This run uses the ASAP7 PDK with modified .lib files. The gates' delay, capacitance and power values were changed, so the results differ from those of the original ASAP7. The other PDK files (.lef, .gds, wire RC) are unchanged.

`src/rtl/filter_pkg.sv`:
```
// Shared types and constants for the IIR filter coefficient path.
package filter_pkg;

    localparam int unsigned COEF_W = 16;

    typedef logic [COEF_W-1:0] coef_t;

    localparam coef_t COEF_A_RST = 16'h0000;
    localparam coef_t COEF_B_RST = 16'hFFFF;

    typedef enum logic {
        IDLE = 1'b0,
        RAMP = 1'b1
    } state_e;

    // Unsigned distance between two coefficients.
    function automatic coef_t coef_dist(input coef_t x, input coef_t y);
        return (x > y) ? coef_t'(x - y) : coef_t'(y - x);
    endfunction

endpackage

```
`src/rtl/filter_coef_ramp_if.sv`:
```
// Target handshake and coefficient outputs of filter_coef_ramp.
interface filter_coef_ramp_if;
    import filter_pkg::*;

    coef_t tgt_b;
    logic  tgt_valid;
    logic  tgt_ready;
    coef_t a;
    coef_t b;
    logic  busy;
    logic  upd;

    modport master (
        output tgt_b,
        output tgt_valid,
        input  tgt_ready,
        input  a,
        input  b,
        input  busy,
        input  upd
    );

    modport slave (
        input  tgt_b,
        input  tgt_valid,
        output tgt_ready,
        output a,
        output b,
        output busy,
        output upd
    );

endinterface

```
`src/rtl/tick_divider.sv`:
```
// Loadable down-counter; zero pulses for one cycle after each wrap through 0.
module tick_divider #(
    parameter int unsigned W = 16
) (
    input  logic         clk,
    input  logic         rst,
    input  logic         load,
    input  logic         en,
    input  logic [W-1:0] reload,
    output logic         zero
);

    logic [W-1:0] cnt_q, cnt_d;
    logic         zero_q, zero_d;

    always_comb begin
        cnt_d  = cnt_q;
        zero_d = 1'b0;
        if (load) begin
            cnt_d = reload;
        end else if (en) begin
            if (cnt_q == '0) begin
                cnt_d  = reload;
                zero_d = 1'b1;
            end else begin
                cnt_d = cnt_q - W'(1);
            end
        end
    end

    always_ff @(posedge clk) begin
        if (rst) begin
            cnt_q  <= '0;
            zero_q <= 1'b0;
        end else begin
            cnt_q  <= cnt_d;
            zero_q <= zero_d;
        end
    end

    assign zero = zero_q;

endmodule

```
`src/rtl/filter_coef_ramp.sv`:
```
// Glides the IIR a/b coefficient pair toward requested b targets (a = FFFF - b).
// FILTER_COEF_RAMP_EXP_EN selects exponential instead of linear glide.
module filter_coef_ramp
    import filter_pkg::*;
#(
    parameter int unsigned DIV_W = 16,
    parameter coef_t       STEP  = 16'd64,
    parameter int unsigned SHIFT = 4
) (
    input  logic             clk,
    input  logic             rst,
    input  logic [DIV_W-1:0] tick_div,
    filter_coef_ramp_if.slave bus
);

    state_e state_q, state_d;
    coef_t  b_q, b_d;
    coef_t  a_q, a_d;
    coef_t  tgt_q, tgt_d;
    coef_t  pend_q, pend_d;
    logic   pend_valid_q, pend_valid_d;
    logic   busy_q, busy_d;
    logic   upd_q, upd_d;
    logic   tgt_ready_q, tgt_ready_d;

    logic   div_load, div_en, div_zero;
    logic   xfer, done;
    coef_t  diff, step_s, move, b_step;

    logic   unused_cfg;
    assign unused_cfg = ^{STEP, SHIFT};

    tick_divider #(.W(DIV_W)) u_div (
        .clk    (clk),
        .rst    (rst),
        .load   (div_load),
        .en     (div_en),
        .reload (tick_div),
        .zero   (div_zero)
    );

    // Candidate next b: one step toward the target, never past it.
    always_comb begin
        diff = coef_dist(b_q, tgt_q);
`ifdef FILTER_COEF_RAMP_EXP_EN
        step_s = diff >> SHIFT;
        if (step_s == '0) begin
            step_s = coef_t'(1);
        end
`else
        step_s = STEP;
`endif
        move   = (step_s < diff) ? step_s : diff;
        b_step = (b_q > tgt_q) ? coef_t'(b_q - move) : coef_t'(b_q + move);
    end

    assign xfer   = bus.tgt_valid && tgt_ready_q;
    assign done   = div_zero && (b_step == tgt_q);
    assign div_en = (state_q == RAMP);

    always_comb begin
        state_d      = state_q;
        b_d          = b_q;
        tgt_d        = tgt_q;
        pend_d       = pend_q;
        pend_valid_d = pend_valid_q;
        upd_d        = 1'b0;
        div_load     = 1'b0;

        unique case (state_q)
            IDLE: begin
                if (xfer && (bus.tgt_b != b_q)) begin
                    tgt_d    = bus.tgt_b;
                    div_load = 1'b1;
                    state_d  = RAMP;
                end
            end
            RAMP: begin
                if (div_zero) begin
                    b_d   = b_step;
                    upd_d = 1'b1;
                end
                if (done) begin
                    // Chain into the pending target, or a same-edge transfer, without leaving RAMP.
                    if (pend_valid_q) begin
                        pend_valid_d = 1'b0;
                        if (pend_q != b_step) begin
                            tgt_d    = pend_q;
                            div_load = 1'b1;
                        end else begin
                            state_d = IDLE;
                        end
                    end else if (xfer && (bus.tgt_b != b_step)) begin
                        tgt_d    = bus.tgt_b;
                        div_load = 1'b1;
                    end else begin
                        state_d = IDLE;
                    end
                end else if (xfer) begin
                    pend_d       = bus.tgt_b;
                    pend_valid_d = 1'b1;
                end
            end
            default: state_d = IDLE;
        endcase

        a_d         = coef_t'(COEF_B_RST - b_d);
        tgt_ready_d = !pend_valid_d;
        // busy also covers the cycle that shows the final coefficient.
        busy_d      = (state_d == RAMP) || upd_d;
    end

    always_ff @(posedge clk) begin
        if (rst) begin
            state_q      <= IDLE;
            b_q          <= COEF_B_RST;
            a_q          <= COEF_A_RST;
            tgt_q        <= COEF_B_RST;
            pend_q       <= COEF_B_RST;
            pend_valid_q <= 1'b0;
            busy_q       <= 1'b0;
            upd_q        <= 1'b0;
            tgt_ready_q  <= 1'b0;
        end else begin
            state_q      <= state_d;
            b_q          <= b_d;
            a_q          <= a_d;
            tgt_q        <= tgt_d;
            pend_q       <= pend_d;
            pend_valid_q <= pend_valid_d;
            busy_q       <= busy_d;
            upd_q        <= upd_d;
            tgt_ready_q  <= tgt_ready_d;
        end
    end

    assign bus.a         = a_q;
    assign bus.b         = b_q;
    assign bus.busy      = busy_q;
    assign bus.upd       = upd_q;
    assign bus.tgt_ready = tgt_ready_q;

endmodule

```
`src/flat_wrapper.sv`:
```
// flat-port wrapper written by rule: the top's interface ports become plain ports
module filter_coef_ramp_flat import filter_pkg::*;
#(
    parameter int unsigned DIV_W = 16,
    parameter coef_t       STEP  = 16'd64,
    parameter int unsigned SHIFT = 4
)
  (clk, rst, tick_div, bus_tgt_b, bus_tgt_valid, bus_tgt_ready, bus_a, bus_b, bus_busy, bus_upd);
  filter_coef_ramp_if bus_i ();
  input  logic clk;
  input  logic rst;
  input  logic [DIV_W-1:0] tick_div;
  input wire logic [$bits(bus_i.tgt_b)-1:0] bus_tgt_b;
  input wire logic [$bits(bus_i.tgt_valid)-1:0] bus_tgt_valid;
  output wire logic [$bits(bus_i.tgt_ready)-1:0] bus_tgt_ready;
  output wire logic [$bits(bus_i.a)-1:0] bus_a;
  output wire logic [$bits(bus_i.b)-1:0] bus_b;
  output wire logic [$bits(bus_i.busy)-1:0] bus_busy;
  output wire logic [$bits(bus_i.upd)-1:0] bus_upd;
  assign bus_i.tgt_b = bus_tgt_b;
  assign bus_i.tgt_valid = bus_tgt_valid;
  assign bus_tgt_ready = bus_i.tgt_ready;
  assign bus_a = bus_i.a;
  assign bus_b = bus_i.b;
  assign bus_busy = bus_i.busy;
  assign bus_upd = bus_i.upd;
  filter_coef_ramp #(.DIV_W(DIV_W), .STEP(STEP), .SHIFT(SHIFT)) u_core (.clk(clk), .rst(rst), .tick_div(tick_div), .bus(bus_i));
endmodule
```
`config.mk`:
```
export PLATFORM = asap7
export DESIGN_NAME = filter_coef_ramp_flat
export DESIGN_NICKNAME = d
export VERILOG_FILES = /design/src/rtl/filter_pkg.sv /design/src/rtl/filter_coef_ramp_if.sv /design/src/rtl/tick_divider.sv /design/src/rtl/filter_coef_ramp.sv /design/src/flat_wrapper.sv
export SDC_FILE = /design/constraint.sdc
export NUM_CORES = 1
export LEC_CHECK = 0
export BC_NLDM_LIB_FILES = /design/modified/asap7sc7p5t_AO_RVT_FF_nldm_211120.lib /design/modified/asap7sc7p5t_INVBUF_RVT_FF_nldm_220122.lib /design/modified/asap7sc7p5t_OA_RVT_FF_nldm_211120.lib /design/modified/asap7sc7p5t_SIMPLE_RVT_FF_nldm_211120.lib /design/modified/asap7sc7p5t_SEQ_RVT_FF_nldm_220123.lib
export BUFFER_PORTS_ARGS = -buffer_cell BUFx2_ASAP7_75t_R
export CORE_ASPECT_RATIO = 1.5
export CORE_MARGIN = 0.75
export CORE_UTILIZATION = 50
export CORNER = BC
export DETAILED_ROUTE_END_ITERATION = 12
export PLACE_DENSITY = 0.7
export SKIP_LAST_GASP = 1
export SLEW_MARGIN = 15
export SYNTH_ARGS = -nofsm -noshare
export SYNTH_HDL_FRONTEND = slang
export SYNTH_HIERARCHICAL = 1
export SYNTH_MINIMUM_KEEP_SIZE = 0
export SYNTH_SLANG_ARGS = --single-unit
```
`constraint.sdc`:
```
# times in ps, capacitances in fF
create_clock -name clk -period 1185 [get_ports clk]
set_input_delay 59.25 -clock clk [delete_from_list [all_inputs] [get_ports clk]]
set_output_delay 59.25 -clock clk [all_outputs]
set_load 5 [all_outputs]
```
`asap7_excerpts/config.mk`:
```
# Some lines of asap7/config.mk
# A value set with ?= is a default, which the design's own settings replace.
export DONT_USE_CELLS          = *x1p*_ASAP7* *xp*_ASAP7*
export DONT_USE_CELLS          += SDF* ICG*
export MIN_ROUTING_LAYER       ?= M2
export MIN_CLK_ROUTING_LAYER   ?= M4
export MAX_ROUTING_LAYER       ?= M7
```
`asap7_excerpts/tech.lef`:
```
# Some lines of asap7/lef/asap7_tech_1x_201209.lef
LAYER M2
  TYPE ROUTING ;
  DIRECTION HORIZONTAL ;
  WIDTH 0.018 ;
  PITCH 0.045 0.036 ;
END M2
LAYER M3
  TYPE ROUTING ;
  DIRECTION VERTICAL ;
  PITCH 0.036 ;
  WIDTH 0.018 ;
END M3
LAYER M4
  TYPE ROUTING ;
  DIRECTION HORIZONTAL ;
  PITCH 0.048 ;
  WIDTH 0.024 ;
END M4
LAYER M5
  TYPE ROUTING ;
  DIRECTION VERTICAL ;
  PITCH 0.048 ;
  WIDTH 0.024 ;
END M5
LAYER M6
  TYPE ROUTING ;
  DIRECTION HORIZONTAL ;
  PITCH 0.064 ;
  WIDTH 0.032 ;
END M6
LAYER M7
  TYPE ROUTING ;
  DIRECTION VERTICAL ;
  PITCH 0.064 ;
  WIDTH 0.032 ;
  TYPE ROUTING ;
  DIRECTION VERTICAL ;
END M7
# Some lines of asap7/lef/asap7sc7p5t_28_R_1x_220121a.lef
SITE asap7sc7p5t
  CLASS CORE ;
  SIZE 0.054 BY 0.270 ;
END asap7sc7p5t
```
`asap7_excerpts/setRC.tcl`:
```
# Some lines of asap7/setRC.tcl
# Resistance in kohm and capacitance in fF, per um of wire. Final timing uses extracted values instead.
set_layer_rc -layer M2 -resistance 4.62311E-02 -capacitance 1.84542E-01
set_layer_rc -layer M3 -resistance 3.63251E-02 -capacitance 1.53955E-01
set_layer_rc -layer M4 -resistance 2.03083E-02 -capacitance 1.89434E-01
set_layer_rc -layer M5 -resistance 1.93005E-02 -capacitance 1.71593E-01
set_layer_rc -layer M6 -resistance 1.18619E-02 -capacitance 1.76146E-01
set_layer_rc -layer M7 -resistance 1.25311E-02 -capacitance 1.47030E-01
set_wire_rc -signal -resistance 3.23151E-02 -capacitance 1.73323E-01
set_wire_rc -clock -resistance 5.13971E-02 -capacitance 1.44549E-01
```
`asap7_excerpts/modified/cells.lib`:
```
/* Modified .lib (not the original ASAP7 values) */
/* An excerpt, not the whole library; the values are the modified ones that the flow read. It holds,
   for a selection of cell families, the type with the most total area after synthesis of the first
   run. It also covers part of the worst setup path after layout of the first run. Some of that
   path's arcs have their delay table, with only the index points near the path's slews and loads.
   Where several tables fit an arc's edges, the slowest sets its delay; tables that set no delay on
   this path are left out. The other tables are samples, cut to their first index points. Units and
   nominal conditions, the same in each file, are given once. Other cells, attributes and tables are
   omitted. */
/* /design/modified/asap7sc7p5t_AO_RVT_FF_nldm_211120.lib (modified) */
library (asap7sc7p5t_AO_RVT_FF_nldm_211120) {
  delay_model : table_lookup;
  capacitive_load_unit (1,ff);
  leakage_power_unit : "1pW";
  time_unit : "1ps";
  voltage_unit : "1V";
  nom_voltage : 0.77;
  lu_table_template (delay_template_7x7_x1) {
    variable_1 : input_net_transition;
    variable_2 : total_output_net_capacitance;
  }
  power_lut_template (power_template_7x7_x1) {
    variable_1 : input_transition_time;
    variable_2 : total_output_net_capacitance;
  }
  cell (AO21x1_ASAP7_75t_R) {
    area : 0.08748;
    leakage_power () {
      value : 65.6121;
    }
    pin (Y) {
      direction : output;
      function : "(A1 * A2) + (B)";
      max_capacitance : 46.08;
      internal_power () {
        related_pin : "B";
        when : "(!A1 * !A2)";
        rise_power (power_template_7x7_x1) {
          index_1 ("5, 10, 20");
          index_2 ("0.72, 1.44, 2.88");
          values ( \
            "0.10837, 0.113468, 0.117889", \
            "0.103166, 0.107361, 0.111938", \
            "0.10012, 0.103922, 0.108755" \
          );
        }
      }
    }
    pin (A1) {
      direction : input;
      capacitance : 0.483606;
      rise_capacitance : 0.483606;
      fall_capacitance : 0.477046;
    }
    pin (A2) {
      direction : input;
      capacitance : 0.494655;
      rise_capacitance : 0.494655;
      fall_capacitance : 0.494521;
    }
    pin (B) {
      direction : input;
      capacitance : 0.494881;
      rise_capacitance : 0.488918;
      fall_capacitance : 0.494881;
    }
  }
  cell (AO22x1_ASAP7_75t_R) {
    area : 0.13122;
    pin (Y) {
      direction : output;
      function : "(A1 * A2) + (B1 * B2)";
      max_capacitance : 46.08;
      timing () {
        related_pin : "B1";
        timing_sense : positive_unate;
        timing_type : combinational;
        when : "(!A1 * A2 * B2)";
        cell_rise (delay_template_7x7_x1) {
          index_1 ("20, 40");
          index_2 ("0.72, 1.44");
          values ( \
            "17.1028, 19.5472", \
            "19.4781, 21.9901" \
          );
        }
      }
    }
    pin (A1) {
      direction : input;
      capacitance : 0.323794;
      rise_capacitance : 0.323794;
      fall_capacitance : 0.323612;
    }
    pin (A2) {
      direction : input;
      capacitance : 0.351853;
      rise_capacitance : 0.347533;
      fall_capacitance : 0.351853;
    }
    pin (B1) {
      direction : input;
      capacitance : 0.342799;
      rise_capacitance : 0.342799;
      fall_capacitance : 0.338749;
    }
    pin (B2) {
      direction : input;
      capacitance : 0.363581;
      rise_capacitance : 0.363581;
      fall_capacitance : 0.363131;
    }
  }
}
/* /design/modified/asap7sc7p5t_INVBUF_RVT_FF_nldm_220122.lib (modified) */
library (asap7sc7p5t_INVBUF_RVT_FF_nldm_211120) {
  lu_table_template (delay_template_7x7_x1) {
    variable_1 : input_net_transition;
    variable_2 : total_output_net_capacitance;
  }
  cell (BUFx2_ASAP7_75t_R) {
    area : 0.0729;
    leakage_power () {
      value : 44.3591;
    }
    pin (Y) {
      direction : output;
      function : "A";
      max_capacitance : 92.16;
    }
    pin (A) {
      direction : input;
      capacitance : 0.398159;
      rise_capacitance : 0.398159;
      fall_capacitance : 0.397927;
    }
  }
  cell (BUFx3_ASAP7_75t_R) {
    area : 0.08748;
    pin (Y) {
      direction : output;
      function : "A";
      max_capacitance : 92.16;
      timing () {
        related_pin : "A";
        timing_sense : positive_unate;
        timing_type : combinational;
        cell_fall (delay_template_7x7_x1) {
          index_1 ("5, 10");
          index_2 ("11.52, 23.04");
          values ( \
            "25.3468, 36.1474", \
            "27.2629, 38.0799" \
          );
        }
      }
    }
    pin (A) {
      direction : input;
      capacitance : 0.478524;
      rise_capacitance : 0.478423;
      fall_capacitance : 0.478524;
    }
  }
  cell (INVx1_ASAP7_75t_R) {
    area : 0.04374;
    leakage_power () {
      value : 21.2005;
    }
    pin (Y) {
      direction : output;
      function : "!A";
      max_capacitance : 46.08;
      timing () {
        related_pin : "A";
        timing_sense : negative_unate;
        timing_type : combinational;
        cell_fall (delay_template_7x7_x1) {
          index_1 ("40, 80, 160");
          index_2 ("11.52, 23.04");
          values ( \
            "47.452, 78.2673", \
            "61.5206, 92.9354", \
            "80.5485, 121.395" \
          );
        }
      }
    }
    pin (A) {
      direction : input;
      capacitance : 0.676879;
      rise_capacitance : 0.676841;
      fall_capacitance : 0.676879;
    }
  }
}
/* /design/modified/asap7sc7p5t_OA_RVT_FF_nldm_211120.lib (modified) */
library (asap7sc7p5t_OA_RVT_FF_nldm_211120) {
  lu_table_template (delay_template_7x7_x1) {
    variable_1 : input_net_transition;
    variable_2 : total_output_net_capacitance;
  }
  cell (OA211x2_ASAP7_75t_R) {
    area : 0.11664;
    leakage_power () {
      value : 61.5272;
    }
    pin (Y) {
      direction : output;
      function : "(A1 * B * C) + (A2 * B * C)";
      max_capacitance : 92.16;
    }
    pin (A1) {
      direction : input;
      capacitance : 0.443756;
      rise_capacitance : 0.440044;
      fall_capacitance : 0.443756;
    }
    pin (A2) {
      direction : input;
      capacitance : 0.467744;
      rise_capacitance : 0.467455;
      fall_capacitance : 0.467744;
    }
    pin (B) {
      direction : input;
      capacitance : 0.358354;
      rise_capacitance : 0.358354;
      fall_capacitance : 0.352839;
    }
    pin (C) {
      direction : input;
      capacitance : 0.366754;
      rise_capacitance : 0.366754;
      fall_capacitance : 0.360096;
    }
  }
  cell (OAI21x1_ASAP7_75t_R) {
    area : 0.11664;
    pin (Y) {
      direction : output;
      function : "(!A1 * !A2) + (!B)";
      max_capacitance : 46.08;
      timing () {
        related_pin : "A2";
        timing_sense : negative_unate;
        timing_type : combinational;
        cell_rise (delay_template_7x7_x1) {
          index_1 ("5, 10, 20");
          index_2 ("5.76, 11.52");
          values ( \
            "22.5785, 38.6401", \
            "23.9294, 40.0145", \
            "26.606, 42.6913" \
          );
        }
      }
    }
    pin (A1) {
      direction : input;
      capacitance : 1.01615;
      rise_capacitance : 1.01615;
      fall_capacitance : 1.00443;
    }
    pin (A2) {
      direction : input;
      capacitance : 0.884714;
      rise_capacitance : 0.88364;
      fall_capacitance : 0.884714;
    }
    pin (B) {
      direction : input;
      capacitance : 1.13069;
      rise_capacitance : 1.13018;
      fall_capacitance : 1.13069;
    }
  }
}
/* /design/modified/asap7sc7p5t_SIMPLE_RVT_FF_nldm_211120.lib (modified) */
library (asap7sc7p5t_SIMPLE_RVT_FF_nldm_250407) {
  lu_table_template (delay_template_7x7) {
    variable_1 : input_net_transition;
    variable_2 : total_output_net_capacitance;
  }
  power_lut_template (power_template_7x7) {
    variable_1 : input_transition_time;
    variable_2 : total_output_net_capacitance;
  }
  cell (AND2x2_ASAP7_75t_R) {
    area : 0.08748;
    cell_leakage_power : 62.1449;
    leakage_power () {
      value : 62.1449;
    }
    pin (Y) {
      direction : output;
      function : "(A * B)";
      max_capacitance : 92.16;
    }
    pin (A) {
      direction : input;
      capacitance : 0.390214;
      rise_capacitance : 0.390214;
      fall_capacitance : 0.382423;
    }
    pin (B) {
      direction : input;
      capacitance : 0.398138;
      rise_capacitance : 0.397536;
      fall_capacitance : 0.398138;
    }
  }
  cell (AND4x1_ASAP7_75t_R) {
    area : 0.10206;
    pin (Y) {
      direction : output;
      function : "(A * B * C * D)";
      max_capacitance : 46.08;
      timing () {
        related_pin : "C";
        timing_sense : positive_unate;
        timing_type : combinational;
        cell_rise (delay_template_7x7) {
          index_1 ("40, 80");
          index_2 ("0.72, 1.44");
          values ( \
            "23.822, 26.587", \
            "27.0725, 29.8985" \
          );
        }
      }
    }
    pin (A) {
      direction : input;
      capacitance : 0.453737;
      rise_capacitance : 0.452908;
      fall_capacitance : 0.453737;
    }
    pin (B) {
      direction : input;
      capacitance : 0.423563;
      rise_capacitance : 0.423563;
      fall_capacitance : 0.416288;
    }
    pin (C) {
      direction : input;
      capacitance : 0.422357;
      rise_capacitance : 0.422357;
      fall_capacitance : 0.414436;
    }
    pin (D) {
      direction : input;
      capacitance : 0.434739;
      rise_capacitance : 0.434739;
      fall_capacitance : 0.426315;
    }
  }
  cell (MAJx2_ASAP7_75t_R) {
    area : 0.13122;
    cell_leakage_power : 107.23;
    leakage_power () {
      value : 107.23;
    }
    pin (Y) {
      direction : output;
      function : "(A * B) + (A * C) + (B * C)";
      max_capacitance : 92.16;
      timing () {
        related_pin : "A";
        timing_sense : positive_unate;
        timing_type : combinational;
        cell_rise (delay_template_7x7) {
          index_1 ("5, 10");
          index_2 ("1.44, 2.88, 5.76");
          values ( \
            "21.6021, 24.9442, 30.6616", \
            "23.4795, 26.8165, 32.52" \
          );
        }
      }
    }
    pin (A) {
      direction : input;
      capacitance : 0.534672;
      rise_capacitance : 0.534672;
      fall_capacitance : 0.534424;
    }
    pin (B) {
      direction : input;
      capacitance : 1.01307;
      rise_capacitance : 1.00412;
      fall_capacitance : 1.01307;
    }
    pin (C) {
      direction : input;
      capacitance : 0.872419;
      rise_capacitance : 0.870353;
      fall_capacitance : 0.872419;
    }
  }
  cell (NAND2x1_ASAP7_75t_R) {
    area : 0.08748;
    cell_leakage_power : 58.4182;
    leakage_power () {
      value : 58.4182;
    }
    pin (Y) {
      direction : output;
      function : "(!A) + (!B)";
      max_capacitance : 46.08;
      timing () {
        related_pin : "A";
        timing_sense : negative_unate;
        timing_type : combinational;
        cell_rise (delay_template_7x7) {
          index_1 ("5, 10, 20");
          index_2 ("0.72, 1.44");
          values ( \
            "9.15083, 11.5135", \
            "11.0849, 13.4617", \
            "14.5073, 17.3353" \
          );
        }
      }
    }
    pin (A) {
      direction : input;
      capacitance : 0.960292;
      rise_capacitance : 0.960292;
      fall_capacitance : 0.930326;
    }
    pin (B) {
      direction : input;
      capacitance : 0.961689;
      rise_capacitance : 0.960257;
      fall_capacitance : 0.961689;
    }
  }
  cell (NOR2x1_ASAP7_75t_R) {
    area : 0.08748;
    cell_leakage_power : 21.5603;
    leakage_power () {
      value : 21.5603;
    }
    pin (Y) {
      direction : output;
      function : "(!A * !B)";
      max_capacitance : 46.08;
      timing () {
        related_pin : "B";
        timing_sense : negative_unate;
        timing_type : combinational;
        cell_rise (delay_template_7x7) {
          index_1 ("20, 40, 80, 160");
          index_2 ("0.72, 1.44, 2.88");
          values ( \
            "14.8636, 19.4011, 26.6805", \
            "18.7245, 24.6225, 34.1275", \
            "23.7848, 31.5068, 44.0548", \
            "30.615, 40.6418, 56.8647" \
          );
        }
      }
    }
    pin (A) {
      direction : input;
      capacitance : 0.947813;
      rise_capacitance : 0.915893;
      fall_capacitance : 0.947813;
    }
    pin (B) {
      direction : input;
      capacitance : 0.960645;
      rise_capacitance : 0.960645;
      fall_capacitance : 0.95894;
    }
  }
  cell (OR2x2_ASAP7_75t_R) {
    area : 0.08748;
    cell_leakage_power : 80.0993;
    leakage_power () {
      value : 80.0993;
    }
    pin (Y) {
      direction : output;
      function : "(A) + (B)";
      max_capacitance : 92.16;
    }
    pin (A) {
      direction : input;
      capacitance : 0.493742;
      rise_capacitance : 0.482899;
      fall_capacitance : 0.493742;
    }
    pin (B) {
      direction : input;
      capacitance : 0.491956;
      rise_capacitance : 0.491956;
      fall_capacitance : 0.491465;
    }
  }
  cell (OR4x1_ASAP7_75t_R) {
    area : 0.10206;
    pin (Y) {
      direction : output;
      function : "(A) + (B) + (C) + (D)";
      max_capacitance : 46.08;
      timing () {
        related_pin : "D";
        timing_sense : positive_unate;
        timing_type : combinational;
        cell_fall (delay_template_7x7) {
          index_1 ("5, 10");
          index_2 ("0.72, 1.44, 2.88");
          values ( \
            "29.8086, 33.1755, 38.6827", \
            "30.7387, 34.1032, 39.6045" \
          );
        }
      }
    }
    pin (A) {
      direction : input;
      capacitance : 0.56496;
      rise_capacitance : 0.56496;
      fall_capacitance : 0.563627;
    }
    pin (B) {
      direction : input;
      capacitance : 0.527735;
      rise_capacitance : 0.517844;
      fall_capacitance : 0.527735;
    }
    pin (C) {
      direction : input;
      capacitance : 0.526607;
      rise_capacitance : 0.515713;
      fall_capacitance : 0.526607;
    }
    pin (D) {
      direction : input;
      capacitance : 0.542181;
      rise_capacitance : 0.530336;
      fall_capacitance : 0.542181;
    }
  }
  cell (XNOR2x2_ASAP7_75t_R) {
    area : 0.16038;
    cell_leakage_power : 120.405;
    leakage_power () {
      value : 120.405;
    }
    pin (Y) {
      direction : output;
      function : "(A * B) + (!A * !B)";
      max_capacitance : 92.16;
      timing () {
        related_pin : "B";
        timing_sense : negative_unate;
        timing_type : combinational;
        when : "!A";
        cell_fall (delay_template_7x7) {
          index_1 ("10, 20, 40");
          index_2 ("1.44, 2.88");
          values ( \
            "34.7761, 38.2721", \
            "37.355, 40.8528", \
            "40.923, 44.3885" \
          );
        }
      }
      internal_power () {
        related_pin : "B";
        rise_power (power_template_7x7) {
          index_1 ("5, 10, 20");
          index_2 ("1.44, 2.88");
          values ( \
            "1.57595, 1.60082", \
            "1.56089, 1.58428", \
            "1.55177, 1.57562" \
          );
        }
      }
    }
    pin (A) {
      direction : input;
      capacitance : 0.995661;
      rise_capacitance : 0.989764;
      fall_capacitance : 0.995661;
    }
    pin (B) {
      direction : input;
      capacitance : 0.933193;
      rise_capacitance : 0.933193;
      fall_capacitance : 0.84476;
    }
  }
}
/* /design/modified/asap7sc7p5t_SEQ_RVT_FF_nldm_220123.lib (modified) */
library (asap7sc7p5t_SEQ_RVT_FF_nldm_220123) {
  lu_table_template (delay_template_7x7) {
    variable_1 : input_net_transition;
    variable_2 : total_output_net_capacitance;
  }
  power_lut_template (passive_power_template_7x1) {
    variable_1 : input_transition_time;
  }
  cell (DFFHQNx1_ASAP7_75t_R) {
    area : 0.2916;
    leakage_power () {
      value : 60.2792;
    }
    pin (QN) {
      direction : output;
      function : "IQN";
      max_capacitance : 46.08;
      timing () {
        related_pin : "CLK";
        timing_sense : non_unate;
        timing_type : rising_edge;
        cell_rise (delay_template_7x7) {
          index_1 ("20, 40");
          index_2 ("2.88, 5.76, 11.52");
          values ( \
            "61.6053, 73.6412, 94.7045", \
            "66.5025, 78.537, 99.5999" \
          );
        }
      }
    }
    pin (CLK) {
      direction : input;
      capacitance : 0.433268;
      rise_capacitance : 0.429483;
      fall_capacitance : 0.433268;
      internal_power () {
        when : "(!D * !QN)";
        fall_power (passive_power_template_7x1) {
          index_1 ("5, 10");
          values ( \
            "0.671543, 0.666122" \
          );
        }
      }
    }
    pin (D) {
      direction : input;
      capacitance : 0.51572;
      rise_capacitance : 0.51572;
      fall_capacitance : 0.513982;
    }
    ff (IQN,IQNN) {
      clocked_on : "CLK";
      next_state : "!D";
    }
  }
}
```
(results with the modified .lib)
# Cells and area after synthesis of the first run, for the excerpt's cell types
[synth_cell_usage] cell_type="DFFHQNx1" n=86 total_area_um2=25.078
[synth_cell_usage] cell_type="XNOR2x2" n=79 total_area_um2=12.670
[synth_cell_usage] cell_type="AO21x1" n=99 total_area_um2=8.661
[synth_cell_usage] cell_type="NAND2x1" n=80 total_area_um2=6.998
[synth_cell_usage] cell_type="AND2x2" n=65 total_area_um2=5.686
[synth_cell_usage] cell_type="BUFx2" n=77 total_area_um2=5.613
[synth_cell_usage] cell_type="OA211x2" n=41 total_area_um2=4.782
[synth_cell_usage] cell_type="INVx1" n=101 total_area_um2=4.418
[synth_cell_usage] cell_type="OR2x2" n=31 total_area_um2=2.712
[synth_cell_usage] cell_type="OAI21x1" n=19 total_area_um2=2.216
[synth_cell_usage] cell_type="AND4x1" n=21 total_area_um2=2.143
[synth_cell_usage] cell_type="AO22x1" n=14 total_area_um2=1.837
[synth_cell_usage] cell_type="NOR2x1" n=21 total_area_um2=1.837
[synth_cell_usage] cell_type="OR4x1" n=15 total_area_um2=1.531
[synth_cell_usage] cell_type="MAJx2" n=9 total_area_um2=1.181
[synth_cell_usage] cell_type="BUFx3" n=4 total_area_um2=0.350
[synth_cell_usage] cell_type="other types (37)" n=269 total_area_um2=35.604
[synth_cell_usage] cell_type="total" n=1031 total_area_um2=123.318

# Worst setup path after layout of the first run, arc by arc
# Extracted parasitics: loads include the wires, and delays are computed at the effective capacitance, not at the whole load.
[layout_path_start] path_kind="reg-to-reg" launch_clock_arrival_ps=55.5
[layout_path_arcs] cell_type="DFFHQNx1" arc="CLK->QN" edges="rise->rise" wire_delay_in_ps=0.0 in_slew_ps=20.8 fanout=10 load_cap_fF=8.43 cell_delay_ps=83.2
[layout_path_arcs] cell_type="XNOR2x1" arc="A->Y" edges="rise->rise" wire_delay_in_ps=1.0 in_slew_ps=78.2 fanout=7 load_cap_fF=4.83 cell_delay_ps=50.4
[layout_path_arcs] cell_type="AND4x1" arc="C->Y" edges="rise->rise" wire_delay_in_ps=0.4 in_slew_ps=66.4 fanout=2 load_cap_fF=1.07 cell_delay_ps=27.3
[layout_path_arcs] cell_type="OA211x2" arc="B->Y" edges="rise->rise" wire_delay_in_ps=0.1 in_slew_ps=12.3 fanout=1 load_cap_fF=0.92 cell_delay_ps=22.5
[layout_path_arcs] cell_type="AOI211x1" arc="B->Y" edges="rise->fall" wire_delay_in_ps=0.1 in_slew_ps=9.3 fanout=10 load_cap_fF=5.87 cell_delay_ps=19.3
[layout_path_arcs] cell_type="OAI21x1" arc="A1->Y" edges="fall->rise" wire_delay_in_ps=0.4 in_slew_ps=60.9 fanout=20 load_cap_fF=16.62 cell_delay_ps=71.4
[layout_path_arcs] cell_type="BUFx3" arc="A->Y" edges="rise->rise" wire_delay_in_ps=3.3 in_slew_ps=120.5 fanout=24 load_cap_fF=20.89 cell_delay_ps=50.7
[layout_path_arcs] cell_type="AO32x1" arc="A2->Y" edges="rise->rise" wire_delay_in_ps=9.2 in_slew_ps=65.3 fanout=1 load_cap_fF=1.70 cell_delay_ps=27.8
[layout_path_arcs] cell_type="XNOR2x1" arc="B->Y" edges="rise->rise" wire_delay_in_ps=0.2 in_slew_ps=15.5 fanout=2 load_cap_fF=1.35 cell_delay_ps=23.5
[layout_path_arcs] cell_type="AOI221x1" arc="C->Y" edges="rise->fall" wire_delay_in_ps=0.1 in_slew_ps=24.5 fanout=2 load_cap_fF=1.34 cell_delay_ps=15.0
[layout_path_arcs] cell_type="AND4x1" arc="D->Y" edges="fall->fall" wire_delay_in_ps=0.1 in_slew_ps=26.8 fanout=1 load_cap_fF=0.57 cell_delay_ps=16.5
[layout_path_arcs] cell_type="BUFx3" arc="A->Y" edges="fall->fall" wire_delay_in_ps=0.0 in_slew_ps=5.6 fanout=26 load_cap_fF=19.34 cell_delay_ps=27.0
[layout_path_arcs] cell_type="[8 not listed]"
[layout_path_arcs] cell_type="XNOR2x2" arc="B->Y" edges="fall->rise" wire_delay_in_ps=0.4 in_slew_ps=13.5 fanout=4 load_cap_fF=4.41 cell_delay_ps=36.3
[layout_path_arcs] cell_type="XNOR2x2" arc="B->Y" edges="rise->fall" wire_delay_in_ps=0.6 in_slew_ps=24.8 fanout=1 load_cap_fF=0.62 cell_delay_ps=36.2
[layout_path_arcs] cell_type="OR4x1" arc="D->Y" edges="fall->fall" wire_delay_in_ps=0.0 in_slew_ps=8.9 fanout=1 load_cap_fF=1.13 cell_delay_ps=32.3
[layout_path_arcs] cell_type="OR5x1" arc="C->Y" edges="fall->fall" wire_delay_in_ps=0.2 in_slew_ps=14.1 fanout=1 load_cap_fF=0.57 cell_delay_ps=36.0
[layout_path_arcs] cell_type="OR5x1" arc="D->Y" edges="fall->fall" wire_delay_in_ps=0.0 in_slew_ps=12.0 fanout=1 load_cap_fF=0.70 cell_delay_ps=37.6
[layout_path_arcs] cell_type="AO32x1" arc="A3->Y" edges="fall->fall" wire_delay_in_ps=0.1 in_slew_ps=12.9 fanout=3 load_cap_fF=3.03 cell_delay_ps=29.7
[layout_path_arcs] cell_type="OAI21x1" arc="A2->Y" edges="fall->rise" wire_delay_in_ps=0.2 in_slew_ps=19.8 fanout=17 load_cap_fF=10.13 cell_delay_ps=38.1
[layout_path_arcs] cell_type="INVx1" arc="A->Y" edges="rise->fall" wire_delay_in_ps=1.3 in_slew_ps=75.4 fanout=15 load_cap_fF=13.04 cell_delay_ps=62.9
[layout_path_arcs] cell_type="AO21x1" arc="B->Y" edges="fall->fall" wire_delay_in_ps=2.4 in_slew_ps=92.1 fanout=19 load_cap_fF=13.67 cell_delay_ps=55.8
[layout_path_arcs] cell_type="NOR2x1" arc="B->Y" edges="fall->rise" wire_delay_in_ps=3.5 in_slew_ps=74.4 fanout=2 load_cap_fF=1.03 cell_delay_ps=26.3
[layout_path_arcs] cell_type="AO22x1" arc="B1->Y" edges="rise->rise" wire_delay_in_ps=0.1 in_slew_ps=34.6 fanout=1 load_cap_fF=0.51 cell_delay_ps=18.1
[layout_path_arcs] cell_type="AO32x1" arc="B1->Y" edges="rise->rise" wire_delay_in_ps=0.0 in_slew_ps=9.3 fanout=1 load_cap_fF=0.65 cell_delay_ps=17.3
[layout_capture] arrival_ps=1125.4 required_ps=1232.3 slack_ps=106.9

(results with the modified .lib)
==> results of run 1 <==
-- layout make-up --
cell class	instances	area share
multi-input combinational	728	0.667
sequential	86	0.201
timing repair buffer	72	0.0425
inverter	107	0.0383
tap	142	0.0332
clock buffer	13	0.0159
clock inverter	3	0.00164
-- cells in the final DEF (no fill, tap or decap), drive strengths merged, types with 22 or more instances in the layout --
master / n
XNOR2: 90
INV: 110
AND3: 34
OR2: 32
BUF: 85
NOR2: 22
AO221: 28
OA211: 41
OA21: 27
AND2: 66
DFFHQN: 86
AO21: 100
NAND2: 80
-- cell families after synthesis --
family | synth area share
and+or+nand+nor | 0.243
AOI/OAI and AO/OA | 0.276
buffers and inverters | 0.123
xor gates and xnor gates | 0.142
DFF | 0.203
adders and majority gates | 0.0129
-- power breakdown --
group          switching [uW]  leakage, uW  total [uW]  internal, uW
sequential               13.0      0.00492         130           117
combinational             161       0.0526         356           195
clock                    34.5     0.000972        74.6          40.1
total                     209       0.0585         561           352
-- stage by stage --
step / util / total power (uW) / cell area (sq um) / hold WS, ps
final: 0.508 / 561 / 125 / 14.9
after global routing: 0.508 / 577 / 125 / 10.0
after CTS: 0.508 / 558 / 125 / 12.5
after detailed placement: 0.499 / 486 / 122 / 50.2
after global placement: 0.499 / 485 / 122 / 50.3
after floorplan: - / 470 / 123 / 47.4
-- layer usage --
metal | wire (um) | global-route usage | vias up
M1 | - | - | 3473
M2 | 935 | 0.216 | 4989
M3 | 1640 | 0.280 | 545
M4 | 177 | 0.0182 | 110
M5 | 114 | 0.0373 | 0
M6 | 0 | 0 | 0
M7 | 0 | 0 | -
-- worst max-delay path by stage --
| stage | start | to | slack, ps |
|---|---|---|---|
| finish | u_core/bus.b[7]$_SDFF_PP1_ | u_core/u_div/cnt_q[2]$_SDFFE_PP0P_ | 107 |
| global route | u_core/bus.b[4]$_SDFF_PP1_ | u_core/u_div/cnt_q[2]$_SDFFE_PP0P_ | 73 |
| CTS | u_core/bus.b[4]$_SDFF_PP1_ | u_core/u_div/cnt_q[2]$_SDFFE_PP0P_ | 127 |
| detailed placement | u_core/bus.b[7]$_SDFF_PP1_ | u_core/u_div/cnt_q[2]$_SDFFE_PP0P_ | 125 |
| global placement | u_core/bus.b[7]$_SDFF_PP1_ | u_core/u_div/cnt_q[14]$_SDFFE_PP0P_ | 136 |
| floorplan | u_core/bus.b[2]$_SDFF_PP1_ | u_core/u_div/cnt_q[15]$_SDFFE_PP0P_ | 260 |
-- sequential cells by signal, indices dropped and copies added, names as in the netlist, 16 cells and up --
signal	flops
u_core/bus.b	16
u_core/tgt_q	16
u_core/pend_q	16
u_core/bus.a	16
u_core/u_div/cnt_q	16
-- synth_stat cells, drive strengths merged --
cell type / instances
AO33: 2
XOR2: 18
OR3: 19
AOI22: 1
OA21: 27
AO21: 100
AO31: 3
OA22: 1
OR5: 8
NOR2: 22
OA222: 1
AOI21: 18
AO32: 18
AO211: 5
AO221: 28
DFFHQN: 86
OAI21: 19
OR4: 15
MAJ: 9
OA211: 41
OAI22: 4
OA31: 5
BUF: 110
AOI211: 4
AND4: 21
INV: 107
AND5: 9
FA: 2
AND3: 34
XNOR2: 90
NAND2: 80
NOR3: 6
OR2: 32
AND2: 66
AO22: 14
AOI221: 2
NAND3: 4
-- worst max-delay path: cells and delay by family, from the launching register on --
| kind | cells | cell delay [ps] |
|---|---|---|
| compound gates | 12 | 351 |
| simple gates | 8 | 218 |
| buf+inv | 5 | 180 |
| xor+xnor | 4 | 146 |
| flops | 1 | 83 |
| fa+ha+maj | 2 | 56 |
==> impl_results.md, run 1 <==
- CTS tree: done
- Syn avg cell area: 0.120 sq um
- Die Height: between 20 and 25 um
- Total track usage: 0.115
- WHS Endpoint: u_core/u_div/cnt_q[15]$_SDFFE_PP0P_
- Setup bufs post-CTS: 0
- CTS sink count: between 80 and 90
- TritonRoute pass-1 iters: 7
- Hold_sp: tick_div[15]
- GRT Residual Overflow: 0
- Post-synth cell types: 53
- R2R Setup Slk: 107 ps
- Post_cts resized: 0
- Slowest cell on crit path: DFFHQNx1
- Period utilization: 0.910
- Initial Util: 0.503
- Vias in the first global route: 8230
- Count of non-filler cells in the finished layout: 1151
- P&R area growth vs syn: 1.00%
- Synth Instances: 1031
- Reg area: roughly 25 sq um
- Flops & latches, synth: 86
- Slew headroom: 0.448
- Post-synth top area share: 0.203
- Final #Nets: 1041
- Fin. max-slew vios: 0
- CP peak stage delay: 83 ps
- Run status: finished clean
- Drt wl/cell: 2.49 um
- Drc violations: 0
- CP Class: reg -> reg
- Syn nets: 1068
- Core Region: about 250 sq um
- Worst r2r src: u_core/bus.b[7]$_SDFF_PP1_
- Max cap viols: 0
- H-tree levels: 3
- Crit Path Max Fanout: 26
- Hold WC Path Type: in -> reg
- Root Buffer Master: BUFx4
- Worst setup SP type: register
- Clk slew on worst S/H paths: 21 ps
- DR vias: 9117
- PwrDens: approximately 4500 nW/um^2
- Fillers: 1330
- Minimum clock period: 1078 ps
- IO Count: 70
- Rows: 71
- Clock Path Buffers: 2
- Largest net degree at the start of global routing: 58
- Sequential area share after synthesis: 0.203
- RSZ-0062 raised after global routing: no
- RD Place Congestion: between 0.6 and 0.7
- R2R depth: 31
- Post-Route WL: 2.87 mm
- Final worst-path setup slack: 107 ps
- Worst Path Required: 1232 ps
- Worst slew pin tran: 177 ps
- Skew final: 4.42 ps
- Leak Pwr: 0.0585 uW
- Post-synth top area cell: DFFHQNx1
- Diodes inserted: 0
- Multi-input logic area: about 83 sq um
- Skew-Pair Late Insertion Delay: 58 ps
- Drt first-iter violations: 286
- DP HPWL: 2.30 mm
- Total CTS buffers: 9
- Hold Vio Cnt, Final: 0
- Layout cell share with drive strength beyond 1: 0.385
- DIE AREA: about 300 sq um
- Peak Freq: around 0.93 GHz
- CP arrival: 1125 ps
- Peak VDD IR: about 1.4 mV
- Setup-failing EPs final: 0
- Die width: 14.3 um
- Placed cell count: approximately 1100
- Vias per cell: 7.92
- Remaining antenna violation count after routing: 0
- Hold buffers post-CTS: 0
- CP Capture Type: register
- Hold Crit Depth: 2
- Post-Syn Area: between 100 and 150 sq um
- Setup TNS: 0 ps
- Port Buffer Count: 69
- First-pass GRT wire length: approximately 4.3 mm
- Synth area leaders: DFFHQNx1 20%, XNOR2x2 10%, AO21x1 7.0%
- Yosys warnings: 34
- Placement Setup Slack: between 100 and 150 ps
- R2r endpoint: u_core/u_div/cnt_q[2]$_SDFFE_PP0P_
Note: power is estimated with default switching activity, not from simulation.
==> run 2: changes to the inputs <==
CAP_MARGIN = 30   (was default)
PLACE_DENSITY = 0.73   (was 0.7)
clock period = 870 ps   (was 1185 ps; I/O delays follow)
(results with the modified .lib)
==> run 2 against run 1 <==
  * First-iteration DRC count is 22% lower
  * Count of clock-buffer cells in the layout shrank 2
  * Final cell count is 3.8% higher
  * Sequential share of layout area decreased by 0.60 points
  * Largest power group unchanged
  * Combinational power increased by 41%
  * Die area did not move
  * Critical path type unchanged
  * Core utilization up 1.6 points
==> impl_results.md, run 2 (same netlist as run 1, synthesis figures left out) <==
- Clk pwr share: 0.115 (was 0.133)
- Drc violations: 0 (unchanged)
- Worst slew pin tran: 169 ps (was 177 ps)
- TritonRoute pass-1 iters: 4 (was 7)
- Worst setup SP type: register (unchanged)
- Reg area: 25.1 sq um (about the same)
- GRT Residual Overflow: 0 (unchanged)
- Setup TNS: 0 ps (unchanged)
- Hold_sp: tick_div[1] (was tick_div[15])
- R2R depth: 30 (was 31)
- RD Place Congestion: 0.635 (was 0.608)
- R2R Setup Slk: 20 ps (was 107 ps)
- Remaining antenna violation count after routing: 0 (unchanged)
- Final worst-path setup slack: 19.6 ps (was 107 ps)
- R2r endpoint: u_core/u_div/cnt_q[2]$_SDFFE_PP0P_ (unchanged)
- P&R area growth vs syn: 4.16% (was 1.00%)
- Multi-input logic area: 83.2 sq um (was 83.1 sq um)
- Skew-Pair Late Insertion Delay: 58 ps (about the same)
- Core Region: 245 sq um (unchanged)
- CP arrival: 898 ps (was 1125 ps)
- Placement Setup Slack: 0.315 ps (was 125 ps)
- CP Capture Type: register (unchanged)
- Port Buffer Count: 69 (unchanged)
- Post-Route WL: 2.87 mm (about the same)
- CTS tree: done (unchanged)
- Largest net degree at the start of global routing: 58 (unchanged)
- Peak VDD IR: 1.43 mV (was 1.44 mV)
- Int Pwr: 477 uW (was 352 uW)
- Switching Share: 0.376 (was 0.372)
- Vias per cell: 7.78 (was 7.92)
- RSZ-0062 raised after global routing: no (unchanged)
- Comb pwr share: 0.657 (was 0.635)
- Total CTS buffers: 9 (unchanged)
- Max cap viols: 0 (unchanged)
- Clock Path Buffers: 2 (unchanged)
- DR vias: 9293 (was 9117)
- WHS Endpoint: u_core/u_div/cnt_q[1]$_SDFFE_PP0P_ (was u_core/u_div/cnt_q[15]$_SDFFE_PP0P_)
- Minimum clock period: 850 ps (was 1078 ps)
- Diodes inserted: 0 (unchanged)
- IO Count: 70 (unchanged)
- Skew final: 4.31 ps (was 4.42 ps)
- Period utilization: 0.977 (was 0.910)
- Peak Freq: 1.18 GHz (was 0.928 GHz)
- Leak Pwr: 0.0610 uW (was 0.0585 uW)
- Layout cell share with drive strength beyond 1: 0.415 (was 0.385)
- PwrDens: 5950 nW/um^2 (was 4500 nW/um^2)
- Clk slew on worst S/H paths: 22 ps (was 21 ps)
- Hold WC Path Type: in -> reg (unchanged)
- Total track usage: 0.115 (about the same)
- DP HPWL: 2.31 mm (was 2.30 mm)
- CP Class: reg -> reg (unchanged)
- H-tree levels: 3 (unchanged)
- Fin. max-slew vios: 0 (unchanged)
- Die width: 14.3 um (unchanged)
- Rows: 71 (unchanged)
- Final #Nets: 1085 (was 1041)
- Crit Path Max Fanout: 22 (was 26)
- Root Buffer Master: BUFx4 (unchanged)
- Initial Util: 0.503 (unchanged)
- Vias in the first global route: 8377 (was 8230)
- Hold Vio Cnt, Final: 0 (unchanged)
- Fillers: 1293 (was 1330)
- Drt first-iter violations: 224 (was 286)
- Drt wl/cell: 2.40 um (was 2.49 um)
- Die Height: 20.7 um (unchanged)
- CTS sink count: 86 (unchanged)
- Run status: finished clean (unchanged)
- Slowest cell on crit path: DFFHQNx1 (unchanged)
- Worst Path Required: 918 ps (was 1232 ps)
- Setup-failing EPs final: 0 (unchanged)
- Most frequent cells in the layout: 99 x INVx1, 98 x AO21x1, 85 x DFFHQNx1 (was 101 x INVx1, 99 x AO21x1, 86 x DFFHQNx1)
- CP peak stage delay: 60 ps (was 83 ps)
- Commonest non-fill, non-tap cell in the layout: INVx1 (unchanged)
- First-pass GRT wire length: 4.30 mm (about the same)
- Switching Power: 288 uW (was 209 uW)
- Slew headroom: 0.471 (was 0.448)
- Hold Crit Depth: 3 (was 2)
- Worst r2r src: u_core/tgt_q[14]$_SDFFE_PP1P_ (was u_core/bus.b[7]$_SDFF_PP1_)
- Sequential Power Share: 0.228 (was 0.232)
- DIE AREA: 297 sq um (unchanged)
[run 2: worst max path at each step]
stage                                          endpoint  slack (ps)                           from
floorplan           u_core/u_div/cnt_q[15]$_SDFFE_PP0P_           7   u_core/tgt_q[2]$_SDFFE_PP1P_
global placement     u_core/u_div/cnt_q[2]$_SDFFE_PP0P_          13  u_core/tgt_q[14]$_SDFFE_PP1P_
detailed placement   u_core/u_div/cnt_q[2]$_SDFFE_PP0P_         0.3  u_core/tgt_q[14]$_SDFFE_PP1P_
CTS                  u_core/u_div/cnt_q[2]$_SDFFE_PP0P_           2  u_core/tgt_q[14]$_SDFFE_PP1P_
global route         u_core/u_div/cnt_q[2]$_SDFFE_PP0P_           2  u_core/tgt_q[14]$_SDFFE_PP1P_
finish               u_core/u_div/cnt_q[2]$_SDFFE_PP0P_          20  u_core/tgt_q[14]$_SDFFE_PP1P_
[run 2: worst max-delay path, delay by kind of cell, from the launching register on]
family	cells	cell delay, ps
buf+inv	4	102
simple gates	11	261
compound gates	10	239
fa+ha+maj	2	47
flops	1	60
xor+xnor	3	117
[run 2: power groups by stage]
stage               Combinational, uW  Sequential, uW  Clock (uW)
floorplan                         476             176           0
global placement                  484             180           0
detailed placement                485             180           0
CTS                               487             174        89.7
global route                      518             175        94.2
finish                            503             174        88.2
[run 2: metal layers]
layer | routed length [um] | GRT usage
M4 | 206 | 0.0199
M6 | 0 | 0
M3 | 1660 | 0.283
M7 | 0 | 0
M5 | 96 | 0.0348
M2 | 905 | 0.213
[run 2: metrics by stage]
stage | utilization | hold WS, ps | power (uW) | cells | area (sq um)
6_report | 0.524 | 6.06 | 765 | 1195 | 128
3_5_place_dp | 0.511 | 53.1 | 665 | 1168 | 125
5_1_grt | 0.524 | 1.92 | 787 | 1195 | 128
2_1_floorplan | - | 46.6 | 652 | 1031 | 124
3_3_place_gp | 0.511 | 53.5 | 664 | 1168 | 125
4_1_cts | 0.519 | 3.01 | 750 | 1185 | 127
[run 2: final cells by class]
cell class | count | share of cell area
Multi-Input combinational cell | 728 | 0.648
Sequential cell | 86 | 0.195
Timing Repair Buffer | 116 | 0.0731
Inverter | 107 | 0.0373
Tap cell | 142 | 0.0322
Clock buffer | 11 | 0.0108
Clock inverter | 5 | 0.00329
[run 2: repair_timing]
action | 4_1_cts | 5_1_grt
hold buffers | 1 | 0
endpoints found under the hold margin | 1 | 0
gates resized for setup | 0 | 3
setup buffers | 0 | 8
setup endpoints to repair | 0 | 9
==> run 3: changes to the inputs <==
CORE_UTILIZATION = 47   (was 50)
PLACE_DENSITY = 0.69   (was 0.73)
(results with the modified .lib)
==> run 3 against run 2 <==
  * Worst hold slack got worse by 1.7 ps
  * Fmax increased by 0.82%
  * Critical endpoint is now u_core/u_div/cnt_q[3]$_SDFFE_PP0P_
  * Routed wire length increased by 4.9%
  * Critical path type unchanged
==> impl_results.md, run 3 (same netlist as run 1, synthesis figures left out) <==
- Run status: finished clean (unchanged)
- Final #Nets: 1090 (was 1085)
- CP Class: reg -> reg (unchanged)
- Clock Path Buffers: 2 (unchanged)
- Most frequent cells in the layout: 99 x INVx1, 98 x AO21x1, 84 x DFFHQNx1 (was 99 x INVx1, 98 x AO21x1, 85 x DFFHQNx1)
- CP arrival: 893 ps (was 898 ps)
- Drt wl/cell: 2.50 um (was 2.40 um)
- Crit path depth: 32 (was 30)
- R2R Setup Slk: 27 ps (was 20 ps)
- Skew-Pair Late Insertion Delay: 59 ps (was 58 ps)
- Fin. max-slew vios: 0 (unchanged)
- R2R depth: 32 (was 30)
- Worst Path Buf+Inv: 7 (was 4)
- First-pass GRT wire length: 4.45 mm (was 4.30 mm)
- Die Height: 21.3 um (was 20.7 um)
- DIE AREA: 314 sq um (was 297 sq um)
- P&R area growth vs syn: 4.52% (was 4.16%)
- Setup-failing EPs final: 0 (unchanged)
- Hold_sp: tick_div[7] (was tick_div[1])
- Clk slew on worst S/H paths: 24 ps (was 22 ps)
- CTS tree: done (unchanged)
- Post-Place Cell Area: 126 sq um (was 125 sq um)
- Skew final: 4.62 ps (was 4.31 ps)
- RD Place Congestion: 0.638 (was 0.635)
- Peak VDD IR: 1.72 mV (was 1.43 mV)
- Total CTS buffers: 9 (unchanged)
- Post-Route WL: 3.01 mm (was 2.87 mm)
- Diodes inserted: 0 (unchanged)
- Slew headroom: 0.467 (was 0.471)
- Root Buffer Master: BUFx4 (unchanged)
- Rows: 73 (was 71)
- Top delay family on crit path: compound AO/OA/AOI/OAI gates (was simple AND/OR/NAND/NOR gates)
- RSZ-0062 raised after global routing: no (unchanged)
- CTS sink count: 86 (unchanged)
- Drc violations: 0 (unchanged)
- Final instance area: 129 sq um (was 128 sq um)
- GRT Residual Overflow: 0 (unchanged)
- Vias in the first global route: 8485 (was 8377)
- CP peak stage delay: 56 ps (was 60 ps)
- Total track usage: 0.116 (was 0.115)
- Commonest non-fill, non-tap cell in the layout: INVx1 (unchanged)
- Period utilization: 0.969 (was 0.977)
- Core Region: 260 sq um (was 245 sq um)
- Crit Path Max Fanout: 15 (was 22)
- Largest net degree at the start of global routing: 58 (unchanged)
- Leak Pwr: 0.0612 uW (was 0.0610 uW)
- TritonRoute pass-1 iters: 4 (unchanged)
- Port Buffer Count: 69 (unchanged)
- Worst slew pin tran: 171 ps (was 169 ps)
- R2r endpoint: u_core/u_div/cnt_q[3]$_SDFFE_PP0P_ (was u_core/u_div/cnt_q[2]$_SDFFE_PP0P_)
- Setup TNS: 0 ps (unchanged)
- Worst setup SP type: register (unchanged)
- Worst Setup SP: u_core/bus.b[9]$_SDFF_PP1_ (was u_core/tgt_q[14]$_SDFFE_PP1P_)
- PwrDens: 5980 nW/um^2 (was 5950 nW/um^2)
- IO Count: 70 (unchanged)
- Max cap viols: 0 (unchanged)
- Slowest cell on crit path: DFFHQNx1 (unchanged)
- Worst Path Required: 919 ps (was 918 ps)
- CP Capture Type: register (unchanged)
- DP HPWL: 2.42 mm (was 2.31 mm)
- Minimum clock period: 843 ps (was 850 ps)
- Drt first-iter violations: 197 (was 224)
- H-tree levels: 3 (unchanged)
- DR vias: 9350 (was 9293)
- Layout cell share with drive strength beyond 1: 0.419 (was 0.415)
- Hold Vio Cnt, Final: 0 (unchanged)
- Crit path capture: u_core/u_div/cnt_q[3]$_SDFFE_PP0P_ (was u_core/u_div/cnt_q[2]$_SDFFE_PP0P_)
- Final worst-path setup slack: 26.5 ps (was 19.6 ps)
- Placement Setup Slack: 2.24 ps (was 0.315 ps)
- Hold WC Path Type: in -> reg (unchanged)
- Peak Freq: 1.19 GHz (was 1.18 GHz)
- Worst r2r src: u_core/bus.b[9]$_SDFF_PP1_ (was u_core/tgt_q[14]$_SDFFE_PP1P_)
- Initial Util: 0.475 (was 0.503)
- Vias per cell: 7.77 (was 7.78)
- Remaining antenna violation count after routing: 0 (unchanged)
- Die width: 14.7 um (was 14.3 um)
- Hold Slack: 4.31 ps (was 6.06 ps)
run 3: area by class of cell:
cell class	instances	area, sq um
fillers	1373	131
multi-input cells	728	83.2
flip-flops and latches	86	25.1
repair buffers	121	9.90
inverters	107	4.81
well taps	146	4.26
clock buffers	10	1.02
clock inverters	6	0.569
run 3: stage by stage:
step / power [uW] / util / cells
global placement: 669 / 0.485 / 1177
CTS: 751 / 0.492 / 1194
global route: 792 / 0.496 / 1204
detailed placement: 671 / 0.485 / 1177
floorplan: 652 / - / 1031
finish: 770 / 0.496 / 1204
run 3: metal layers:
metal,track usage,share of wire,wire [um],vias to the layer above
M7,0,0,0,-
M6,0,0,0,0
M5,0.0404,0.040,121,0
M4,0.0205,0.065,197,92
M3,0.277,0.57,1710,539
M2,0.218,0.33,982,5149
M1,-,-,-,3570
run 3: worst min-delay path, cell delays in order:
cell and delay (ps):
BUFx2 12, AO21x1 13, AO32x1 12
run 3: what timing repair did:
action                                 4_1_cts  5_1_grt
setup buffers                                0        7
hold buffers                                 1        1
endpoints found under the hold margin        1        1
gates resized for setup                      0        4
setup endpoints to repair                    0       14
run 3: worst min-delay path by stage:
stage,endpoint,slack [ps],cells past startpoint
after global routing,u_core/u_div/cnt_q[1]$_SDFFE_PP0P_,0.01,3
final,u_core/u_div/cnt_q[7]$_SDFFE_PP0P_,4,3
after CTS,u_core/u_div/cnt_q[7]$_SDFFE_PP0P_,0.5,3
after global placement,u_core/u_div/cnt_q[12]$_SDFFE_PP0P_,53,1
after floorplan,u_core/u_div/cnt_q[12]$_SDFFE_PP0P_,47,2
after detailed placement,u_core/u_div/cnt_q[12]$_SDFFE_PP0P_,53,1
run 3: power breakdown:
part	internal (uW)	total, uW	leakage, uW	switching [uW]
clock network	30.6	83.4	0.000674	52.9
logic	283	513	0.0555	230
registers	160	174	0.00494	14.1
total	474	770	0.0612	297
